[src/rtl/bip_pkg.sv]
// Shared definitions for the BIP processor: widths, opcode values and the
// fetch-control state encoding.
package bip_pkg;

    localparam int PC_WIDTH     = 11;
    localparam int INSTR_WIDTH  = 16;
    localparam int OPCODE_WIDTH = 5;

    localparam logic [OPCODE_WIDTH-1:0] OP_HALT = 5'b00000;
    localparam logic [OPCODE_WIDTH-1:0] OP_STO  = 5'b00001;
    localparam logic [OPCODE_WIDTH-1:0] OP_LD   = 5'b00010;
    localparam logic [OPCODE_WIDTH-1:0] OP_LDI  = 5'b00011;
    localparam logic [OPCODE_WIDTH-1:0] OP_ADD  = 5'b00100;
    localparam logic [OPCODE_WIDTH-1:0] OP_ADDI = 5'b00101;
    localparam logic [OPCODE_WIDTH-1:0] OP_SUB  = 5'b00110;
    localparam logic [OPCODE_WIDTH-1:0] OP_SUBI = 5'b00111;

    typedef enum logic [2:0] {
        ST_IDLE  = 3'd0,
        ST_FETCH = 3'd1,
        ST_WAIT  = 3'd2,
        ST_EXEC  = 3'd3,
        ST_HALT  = 3'd4
    } state_t;

endpackage

[src/rtl/bip_pc.sv]
// Program counter register: increments on i_inc, clears on reset, wraps
// naturally modulo 2^PC_WIDTH.
module bip_pc
    import bip_pkg::*;
#(
    parameter int W = PC_WIDTH
) (
    input  logic         clk,
    input  logic         rst_n,
    input  logic         i_inc,
    output logic [W-1:0] o_pc
);

    logic [W-1:0] r_pc;

    always_ff @(posedge clk or negedge rst_n) begin
        if (!rst_n) begin
            r_pc <= '0;
        end else if (i_inc) begin
            r_pc <= r_pc + 1'b1;
        end
    end

    assign o_pc = r_pc;

endmodule

[src/rtl/bip_fetch_control.sv]
// BIP fetch/execute sequencer: FETCH -> WAIT -> EXEC per instruction, holding
// the instruction register and steering the PC from the decoder's WrPC.
module bip_fetch_control
    import bip_pkg::*;
#(
    parameter int PC_WIDTH    = bip_pkg::PC_WIDTH,
    parameter int INSTR_WIDTH = bip_pkg::INSTR_WIDTH
) (
    input  logic                    clk,
    input  logic                    rst_n,
    input  logic                    start,
    input  logic [INSTR_WIDTH-1:0]  instr_rdata,
    input  logic                    WrPC,
    output logic [PC_WIDTH-1:0]     prog_addr,
    output logic                    prog_rd_en,
    output logic [OPCODE_WIDTH-1:0] Opcode,
    output logic [PC_WIDTH-1:0]     Operand,
    output logic                    exec_valid,
    output logic                    halted,
    output logic [PC_WIDTH-1:0]     pc
);

    state_t                  r_state;
    state_t                  w_state_next;
    logic [INSTR_WIDTH-1:0]  r_ir;
    logic                    w_pc_inc;
    logic                    w_rd_en;
    logic                    w_exec;
    logic                    w_halt;
    logic [PC_WIDTH-1:0]     w_pc;

    bip_pc #(
        .W (PC_WIDTH)
    ) u_pc (
        .clk   (clk),
        .rst_n (rst_n),
        .i_inc (w_pc_inc),
        .o_pc  (w_pc)
    );

    // Strobes decode straight from the state register so reset clears them
    // without waiting for a clock.
    always_ff @(posedge clk or negedge rst_n) begin
        if (!rst_n) begin
            r_state <= ST_IDLE;
            r_ir    <= '0;
        end else begin
            r_state <= w_state_next;
            if (r_state == ST_WAIT) begin
                r_ir <= instr_rdata;
            end
        end
    end

    always_comb begin
        w_state_next = r_state;
        w_pc_inc     = 1'b0;
        w_rd_en      = 1'b0;
        w_exec       = 1'b0;
        w_halt       = 1'b0;
        case (r_state)
            ST_IDLE: begin
                if (start) begin
                    w_state_next = ST_FETCH;
                end
            end
            ST_FETCH: begin
                w_rd_en      = 1'b1;
                w_state_next = ST_WAIT;
            end
            ST_WAIT: begin
                w_state_next = ST_EXEC;
            end
            ST_EXEC: begin
                w_exec = 1'b1;
                if (WrPC) begin
                    w_pc_inc     = 1'b1;
                    w_state_next = ST_FETCH;
                end else begin
                    w_state_next = ST_HALT;
                end
            end
            ST_HALT: begin
                w_halt = 1'b1;
            end
            default: begin
                w_state_next = ST_IDLE;
            end
        endcase
    end

    assign prog_addr  = w_pc;
    assign pc         = w_pc;
    assign prog_rd_en = w_rd_en;
    assign exec_valid = w_exec;
    assign halted     = w_halt;
    assign Opcode     = r_ir[INSTR_WIDTH-1 -: OPCODE_WIDTH];
    assign Operand    = r_ir[PC_WIDTH-1:0];

endmodule
[config.mk]
export PLATFORM = asap7
export DESIGN_NAME = bip_fetch_control
export DESIGN_NICKNAME = d
export VERILOG_FILES = /design/src/rtl/bip_pkg.sv /design/src/rtl/bip_pc.sv /design/src/rtl/bip_fetch_control.sv
export SDC_FILE = /design/constraint.sdc
export NUM_CORES = 1
export LEC_CHECK = 0
export BUFFER_PORTS_ARGS = -buffer_cell BUFx2_ASAP7_75t_R
export CORE_ASPECT_RATIO = 1.2
export CORE_MARGIN = 1
export CORE_UTILIZATION = 39
export CORNER = TC
export DETAILED_ROUTE_END_ITERATION = 10
export GPL_TIMING_DRIVEN = 1
export PLACE_DENSITY = 0.66
export SETUP_SLACK_MARGIN = 30.0
export SYNTH_ARGS = -nofsm -noshare
export SYNTH_HDL_FRONTEND = slang
export SYNTH_SLANG_ARGS = --single-unit
[constraint.sdc]
# times in ps, capacitances in fF
create_clock -name clk -period 710 [get_ports clk]
set_input_delay 142 -clock clk [delete_from_list [all_inputs] [get_ports clk]]
set_output_delay 142 -clock clk [all_outputs]
set_load 2 [all_outputs]
[Yosys cells after proc, flatten, opt, wreduce, memory -nomap -nowiden]
Index checks and enable logic that the tools add are counted.
Widths: inputs -> output; s select.
Storage, ports and cells
  register bits after elaboration: 30
  logic and storage cells: 20
  output and inout port bits: 41
  input bits: 20
Operators by class
  equality and inequality tests: 5
  add/sub/neg operators: 1
  reductions and logical operators: 2
  bitwise operators: 1
  mux-type cells: 8
Operators with widths (number)
  $pmux 3 s5: 1
  $add 11x1->11 const B: 1
  $eq 3x2->1 const B: 2
  $mux 3: 2
  $mux 1: 5
  $eq 3x1->1 const B: 1
  $eq 3x3->1 const B: 1
  $logic_not 3->1: 1
  $ne 2x2->1 const B: 1
  $reduce_and 2->1: 1
  $not 1->1: 1

[Longest topological paths before layout]
Gate-level depths: netlist of the first run.
  depth in word-level cells: 3
  mapped depth: 5
  mapped depth without buffers: 4

[Hierarchy]
From an unflattened synthesis of the first run, not the netlist that was laid out.
Second synthesis, totals
  cell total of the unflattened synthesis: 147
  area, all modules: 21.389 µm²
Modules (own cells, without submodules)
  bip_fetch_control: cells each 100, area each 13.880 µm², times used 1, sequential area each 7.203 µm²
  bip_pc: cells each 47, area each 7.509 µm², times used 1, sequential area each 4.170 µm²

[Least setup slack after synthesis of the first run]
No wires, ideal clock.
  path kind: input-to-reg
  from: in WrPC
  to: reg u_pc.r_pc[7] (netlist: u_pc.o_pc[7])
  path slack: 396.8 ps
  buffers on the path: 1
  data arrival time: 285.9 ps
  stages: 5
  library setup time: 27.3 ps
  required time: 682.7 ps
  cells stage by stage: INVx2 -> OR5x1 -> BUFx6f -> OR5x1 -> XNOR2x1
On the way
  word-level cells in the longest chain between the ends: 2
RTL lines
  from (decl): RTL line bip_fetch_control.sv:13  | input logic WrPC,
  $mux 1: RTL line bip_fetch_control.sv:76  | if (WrPC) begin
  $mux 1: RTL line bip_fetch_control.sv:61  | case (r_state)
  to (signal assigned): RTL line bip_pc.sv:20  | r_pc <= r_pc + 1'b1;
  to (decl): RTL line bip_pc.sv:14  | logic [W-1:0] r_pc;
No other way between the ends.
A chain may end at the register's enable or synchronous reset.

[Worst setup path in the final report of the first run]
  from: reg r_state[1]
  to: out exec_valid
On the way
  word-level cells in the longest chain between the ends: 2
RTL lines
  from (decl): RTL line bip_fetch_control.sv:23  | state_t r_state;
  from (signal assigned): RTL line bip_fetch_control.sv:48  | r_state <= w_state_next;
  $eq 3x2->1: RTL line bip_fetch_control.sv:61
  $mux 1: RTL line bip_fetch_control.sv:61
  to (decl): RTL line bip_fetch_control.sv:18  | output logic exec_valid,
No other way between the ends.

==> results of run 1 <==
critical path, cell delays in order (launching register included):
cell and delay, ps:
DFFASRHQNx1 77, INVx1 27, AND3x1 35, BUFx2 26
placed cells by master, fill, tap and decap left out, drive strengths merged:
| cell type | count |
|---|---|
| AND2 | 3 |
| AND3 | 4 |
| OR3 | 3 |
| TIEHI | 30 |
| INV | 31 |
| XNOR2 | 9 |
| OR5 | 6 |
| OA21 | 2 |
| BUF | 69 |
| OR4 | 3 |
| AO21 | 18 |
| OR2 | 3 |
| DFFASRHQN | 30 |
| NOR2 | 15 |
| OAI21 | 1 |
final cells by class:
class	instances	area, um^2	share of cell area (%)
Clock buffer	8	0.8165	2.924
Tie cell	30	1.312	4.700
Multi-Input combinational cell	67	6.882	24.65
Timing Repair Buffer	61	4.461	15.98
Inverter	31	1.385	4.961
Sequential cell	30	11.37	40.73
Tap cell	58	1.691	6.057
metrics by stage:
step	setup slack [ps]	power, mW	std cells	hold slack, ps
2_1_floorplan	396.8	0.1984	175	73.93
3_3_place_gp	360.2	0.2292	277	69.39
3_5_place_dp	357.5	0.2299	277	69.59
4_1_cts	353.1	0.2649	285	68.75
5_1_grt	344.7	0.2744	285	71.43
6_report	353.2	0.2623	285	67.45
synthesized netlist by cell type, drive strengths merged:
master	instances	area, um^2
OR4	3	0.3062
OR2	3	0.2624
OA21	2	0.2041
XNOR2	9	1.531
AND3	4	0.3499
OR5	6	0.6998
TIEHI	1	0.04374
INV	31	1.385
AO21	18	1.575
BUF	17	1.327
DFFASRHQN	30	11.37
NOR2	15	1.312
AND2	3	0.2624
OAI21	1	0.1166
OR3	3	0.2624
logic make-up after synthesis:
group	Yosys count	synth area share, %
buf+inv	48	12.91
simple gates	37	16.45
flops	30	54.13
compound gates	21	9.022
xor+xnor	9	7.287
other cells	1	0.2082
registers in the layout, indices dropped and copies added (netlist names):
name and count:
r_state 3, r_ir 16, u_pc.o_pc 11
final timing paths:
| check | slack (ps) | startpoint | depth (start not counted) | to |
|---|---|---|---|---|
| hold / removal | 67 | u_pc.o_pc[10] | 2 | u_pc.o_pc[10] |
| setup / recovery | 353 | r_state[1] | 3 | exec_valid |
| min in group asynchronous | 108 | rst_n | 1 | u_pc.o_pc[8] |
| setup reg to reg | 443 | r_state[2] | 4 | u_pc.o_pc[5] |
| max in group asynchronous | 568 | rst_n | 1 | r_ir[5] |
| hold reg to reg | 67 | u_pc.o_pc[10] | 2 | u_pc.o_pc[10] |
routing by layer:
layer	global-route usage, %	up-vias	routed length [um]
M3	9.491	80	158
M1	-	562	-
M2	10.89	724	138
M7	0	-	0
M4	3.321	31	38
M6	0	0	0
M5	3.128	0	29
power by group:
part / total (mW) / switching [mW] / internal, mW
clock network: 0.0352 / 0.0161 / 0.0191
logic: 0.126 / 0.0640 / 0.0616
registers: 0.102 / 0.0211 / 0.0804
==> reports/metrics.csv, run 1 <==
metric;value;unit
status;completed;
Clock Skews;4.207;ps
# diodes;0;
Critical Path RT;568;ps
Root Buffer;BUFx2;
final setup fails;0;
Max Buffers Root-to-Sink;2;
Max-cap violations;0;
Final period util;50.26;%
Area Overhead vs Synth;32.89;%
DRC;0;
Pwr Density;9395;nW/um^2
# IOs;61;
total congestion overflow;0;
via count;1397;
routability cong.;0.5352;
vias in the first global route;1364;
Routed WL;365;um
Worst-Margin Slew;132.9;ps
hpwl dp;277.2;um
FMAX;2.802;GHz
Syn. warnings;1;
DR iter-0 viols;13;
Worst Hold Class;register to register;
clock period minus worst slack;356.8;ps
core area;52.01;um^2
CTS tree;done;
first-pass GRT wire length;592;um
CTS H-tree depth;2;
Cell variety after synth;19;
Netlist Area Pre-Place;21.01;um^2
worst skew pair latency;49;ps
Slew HR;58.47;%
Resize count post-CTS;0;
Die H;10.04;um
cts hold-fix bufs;0;
P_leak;16.61;nW
die width;8.700;um
final max-slew violation count;0;
IO buf count;60;
fin area;27.92;um^2
Mean Syn Cell Area;0.1439;um^2
Starting Density;40.40;%
Reg clk slew, reported paths;28;ps
drt pass-1 iters;3;
all-layer global routing usage;5.383;%
TritonCTS Buffers;5;
Seq cells post-synth;30;
cells after synthesis;146;
CP Class;register to output port;
Peak VDD IR;1.364;mV
RSZ-0062 raised after global routing;no;
crit-path max FO;5;
fin util;53.69;%
fillers;291;
Setup crit end kind;output port;
Die ar.;87.35;um^2
Placed Area;27.10;um^2
vias per std cell;4.902;
CTS Sinks;30;
Layout Nets;246;
Final TNS setup;0;ps
Site Rows;29;
Worst setup SP type;register;
post-CTS setup buffers;0;
count of final hold-check violations;0;
WL per Instance;1.281;um
layout cell share with drive strength beyond 1;36.12;%
Arr. time, crit path;215;ps
largest net degree at the start of global routing;33;
Seq/Total Area, Yosys;54.13;%
number of nets still failing antenna checks after routing;0;
No activity file was read; power rests on OpenSTA's default activity.
==> inputs of run 2 (changes only) <==
- PLACE_DENSITY: 0.66 -> 0.68
- clock period: 710 -> 320 ps (I/O delays scaled with it)
==> run 2 against run 1 <==
  * Via count is 2.8% higher
  * Setup slack worse by 310 ps
  * Die area unchanged
  * Clock-buffer cell count did not move
  * Critical path depth unchanged
  * Wire length decreased by 0.82%
  * First-iteration DRC count up 140%
  * Hold slack got worse by 38 ps
  * Critical path type unchanged
  * Largest cell class unchanged
  * Largest power group unchanged
==> reports/metrics.csv, run 2 (synthesis gave the netlist of run 1 again) <==
metric;value;unit
Crit path buffers/inverters;2;
Pwr Density;20980;nW/um^2
Critical Path RT;256;ps
CP Class;register to output port;
Final TNS setup;0;ps
number of nets still failing antenna checks after routing;0;
P_leak;16.71;nW
Max Buffers Root-to-Sink;2;
CTS tree;done;
die width;8.700;um
Top delay family on crit path;flip-flops;
Max-cap violations;0;
Peak VDD IR;3.373;mV
Clock Skews;3.929;ps
FMAX;3.604;GHz
Reg with most FFs;r_ir;
clock period minus worst slack;277.5;ps
all-layer global routing usage;5.433;%
layout cell share with drive strength beyond 1;36.12;%
Resize count post-CTS;0;
Slowest cell on crit path;DFFASRHQNx1;
drt pass-1 iters;3;
DRC;0;
Root Buffer;BUFx2;
core area;52.01;um^2
hpwl dp;274.2;um
TritonCTS Buffers;5;
most common cell after layout, fill and taps aside;BUFx2;
Routed WL;362;um
worst r2r path cells;4;
crit-path max FO;5;
via count;1436;
Worst R2R Start;r_state[2];
Starting Density;40.40;%
vias per std cell;5.039;
total congestion overflow;0;
CTS Sinks;30;
routability cong.;0.5197;
worst skew pair latency;50;ps
Slew HR;58.99;%
Worst setup SP type;register;
CP peak stage delay;76;ps
final max-slew violation count;0;
Setup crit end kind;output port;
Die H;10.04;um
post-CTS setup buffers;0;
worst r2r dst;u_pc.o_pc[5];
Layout Nets;246;
Area Overhead vs Synth;33.24;%
RSZ-0062 raised after global routing;no;
max reg flops;16;
final setup fails;0;
Worst Hold Class;input port to asynchronous set/reset pin;
CTS H-tree depth;2;
leading cell types in the layout, fill and taps excluded;65 x BUFx2, 30 x DFFASRHQNx1, 30 x TIEHIx1;
Site Rows;29;
crit path cell chain;INVx1 > AND3x1 > BUFx2;
Final Power;587.3;uW
WL per Instance;1.270;um
Final period util;86.72;%
# diodes;0;
Arr. time, crit path;213;ps
DR iter-0 viols;31;
count of final hold-check violations;0;
status;completed;
cts hold-fix bufs;0;
Worst-Margin Slew;131.2;ps
IO buf count;60;
Die ar.;87.35;um^2
largest net degree at the start of global routing;33;
# IOs;61;
Reg clk slew, reported paths;28;ps
fin util;53.83;%
flop2flop setup slack;54;ps
first-pass GRT wire length;599;um
vias in the first global route;1340;
-- run 2: power breakdown --
group	switching (mW)	internal (mW)	leakage (nW)
clock network	0.0369	0.0470	1.06
logic	0.142	0.137	10.4
registers	0.0466	0.178	5.21
total	0.225	0.362	16.7
-- run 2: worst max path at each step --
stage | from | to | slack [ps] | cells after the start
after global routing | r_state[1] | exec_valid | 32 | 3
final | r_state[1] | exec_valid | 43 | 3
after global placement | WrPC | u_pc.o_pc[5] | 48 | 5
after detailed placement | WrPC | u_pc.o_pc[5] | 46 | 5
after CTS | r_state[1] | exec_valid | 41 | 3
after floorplan | r_state[2] | u_pc.o_pc[7] | 76 | 5
-- run 2: cell type report --
class	instances	area, um^2
tie cells	30	1.312
fillers	286	24.01
repair buffers	61	4.461
inverters	31	1.385
well taps	58	1.691
flip-flops and latches	30	11.37
multi-input cells	67	6.882
clock buffers	8	0.8894
-- run 2: layer usage --
metal	part of all wire, %	wire [um]	vias up	GRT usage [%]
M5	6.9	25	0	2.929
M6	0	0	0	0
M4	11	39	30	3.227
M2	40	143	756	11.83
M7	0	0	-	0
M3	42	153	90	9.091
M1	-	-	560	-
-- run 2: metrics by stage --
stage          cells  setup slack (ps)  hold WS, ps  cell area, um^2
2_1_floorplan    175             76.34        42.84            22.28
3_3_place_gp     277             48.41        69.09            27.10
3_5_place_dp     277             46.39        69.73            27.10
4_1_cts          285             40.86        26.88            27.99
5_1_grt          285             32.14        24.30            27.99
6_report         285             42.51        29.09            27.99
==> inputs of run 3 (changes only) <==
- CORE_UTILIZATION: 39 -> 24
- PLACE_DENSITY: 0.68 -> 0.48
==> run 3 against run 2 <==
  * Die area up 48%
  * Combinational power up 1%
  * Utilization down 20 points
  * Sequential share of layout area down 0.71 points
  * Register-to-register slack worse by 11 ps
  * Setup slack better by 0.075 ps
  * Sequential power about the same
  * Power down 0.16%
  * Wire length up 10%
==> reports/metrics.csv, run 3 (synthesis gave the netlist of run 1 again) <==
metric;value;unit
Worst R2R Start;r_state[1];
HP Start;instr_rdata[5];
hold path cells;2;
worst r2r path cells;4;
Layout Nets;247;
CP peak stage delay;75;ps
Seq pwr share;38.2;%
Arr. time, crit path;213;ps
Peak VDD IR;3.583;mV
Die H;12.25;um
Site Rows;37;
CTS tree;done;
leading cell types in the layout, fill and taps excluded;66 x BUFx2, 30 x DFFASRHQNx1, 30 x TIEHIx1;
clock period minus worst slack;277.4;ps
count of final hold-check violations;0;
drt pass-1 iters;2;
max reg flops;16;
Max Buffers Root-to-Sink;2;
first-pass GRT wire length;659;um
Clock Skews;4.436;ps
final max-slew violation count;0;
die width;10.54;um
crit-path max FO;4;
TritonCTS Buffers;5;
Slew HR;58.95;%
via count;1460;
worst skew pair latency;50;ps
final setup fails;0;
NetSw;226.6;uW
total congestion overflow;0;
Area Overhead vs Synth;35.60;%
Worst setup SP type;register;
Hold EP;r_ir[5];
Final TNS setup;0;ps
Routed WL;400;um
Critical Path RT;256;ps
largest net degree at the start of global routing;33;
final std cells w/o fill;302;
Worst-Margin Slew;131.4;ps
IO buf count;60;
FMAX;3.605;GHz
Clk pwr share;13.6;%
worst r2r dst;u_pc.o_pc[5];
DR iter-0 viols;17;
net switching share of the total power;38.65;%
status;completed;
DRC;0;
internal power;359.7;uW
CTS H-tree depth;2;
power share of the combinational group;48.1;%
# diodes;0;
Reg clk slew, reported paths;30;ps
Top delay family on crit path;flip-flops;
Max-cap violations;0;
flop2flop setup slack;43;ps
CTS Sinks;30;
Die ar.;129.1;um^2
vias per std cell;4.834;
RSZ-0062 raised after global routing;yes;
Slowest cell on crit path;DFFASRHQNx1;
hpwl dp;301.8;um
# IOs;61;
Reg with most FFs;r_ir;
number of nets still failing antenna checks after routing;0;
routability cong.;0.4782;
most common cell after layout, fill and taps aside;BUFx2;
Root Buffer;BUFx2;
vias in the first global route;1459;
CP Class;register to output port;
core area;84.70;um^2
Setup crit end kind;output port;
Starting Density;24.81;%
Worst Hold Class;input port to register;
crit path cell chain;INVx1 > AND3x1 > BUFx2;
WL per Instance;1.325;um
all-layer global routing usage;4.037;%
placed insts;293;
Crit path buffers/inverters;2;
layout cell share with drive strength beyond 1;36.84;%
P_leak;16.76;nW
Pwr Density;20580;nW/um^2
Final period util;86.69;%
run 3: cell count changes in the layout (fill, tap and decap cells not counted):
cell    delta
BUFx2      +1
BUFx3      +1
BUFx8      -2
OR5x2      +1
OR5x1      -1
BUFx10     +1
run 3: power groups by stage:
stage               combinational (mW)  sequential, mW  clock [mW]
global route                     0.301           0.229      0.0866
finish                           0.282           0.224      0.0799
CTS                              0.284           0.225      0.0828
global placement                 0.282           0.229           0
detailed placement               0.283           0.229           0
floorplan                        0.226           0.214           0
run 3: worst max-delay path by stage:
stage	start	end	cells past startpoint
6_report	r_state[1]	exec_valid	3
5_1_grt	r_state[1]	exec_valid	3
4_1_cts	r_state[1]	exec_valid	3
3_5_place_dp	WrPC	u_pc.o_pc[5]	5
3_3_place_gp	WrPC	u_pc.o_pc[5]	5
2_1_floorplan	r_state[2]	u_pc.o_pc[7]	5
run 3: metrics by stage:
step | utilization (%) | total power, mW | hold slack [ps] | setup WS [ps] | instance area (um^2)
after floorplan | - | 0.4401 | 42.84 | 76.34 | 22.28
after CTS | 33.52 | 0.5920 | 26.58 | 36.17 | 28.39
after global placement | 32.55 | 0.5105 | 69.53 | 46.32 | 27.57
final | 33.64 | 0.5864 | 29.52 | 42.58 | 28.49
after global routing | 33.64 | 0.6161 | 24.00 | 28.77 | 28.49
after detailed placement | 32.55 | 0.5116 | 70.20 | 45.32 | 27.57
run 3: timing repair:
| action | 4_1_cts | 5_1_grt |
|---|---|---|
| gates resized for setup | 0 | 1 |
| endpoints found under the setup margin | 0 | 1 |
| setup buffers | 0 | 1 |
| hold buffers | 0 | 0 |
run 3: worst reg2reg max path: cells and delay by family, from the launching register on:
family	cells	stage delay, ps
and+or+nand+nor	2	127
DFF	1	75
buffers and inverters	1	28
xor gates and xnor gates	1	30
run 3: layout make-up:
type / instances / area [um^2]
tie cells: 30 / 1.312
inverters: 31 / 1.385
repair buffers: 62 / 4.549
fillers: 450 / 56.21
well taps: 74 / 2.158
clock buffers: 8 / 0.8165
flip-flops and latches: 30 / 11.37
multi-input cells: 67 / 6.896
run 3: routing by layer:
layer / global-route usage [%] / wire length [um] / up-vias
M1: - / - / 566
M2: 8.538 / 156 / 780
M3: 7.194 / 175 / 83
M4: 2.523 / 44 / 31
M5: 1.808 / 24 / 0
M6: 0 / 0 / 0
M7: 0 / 0 / -
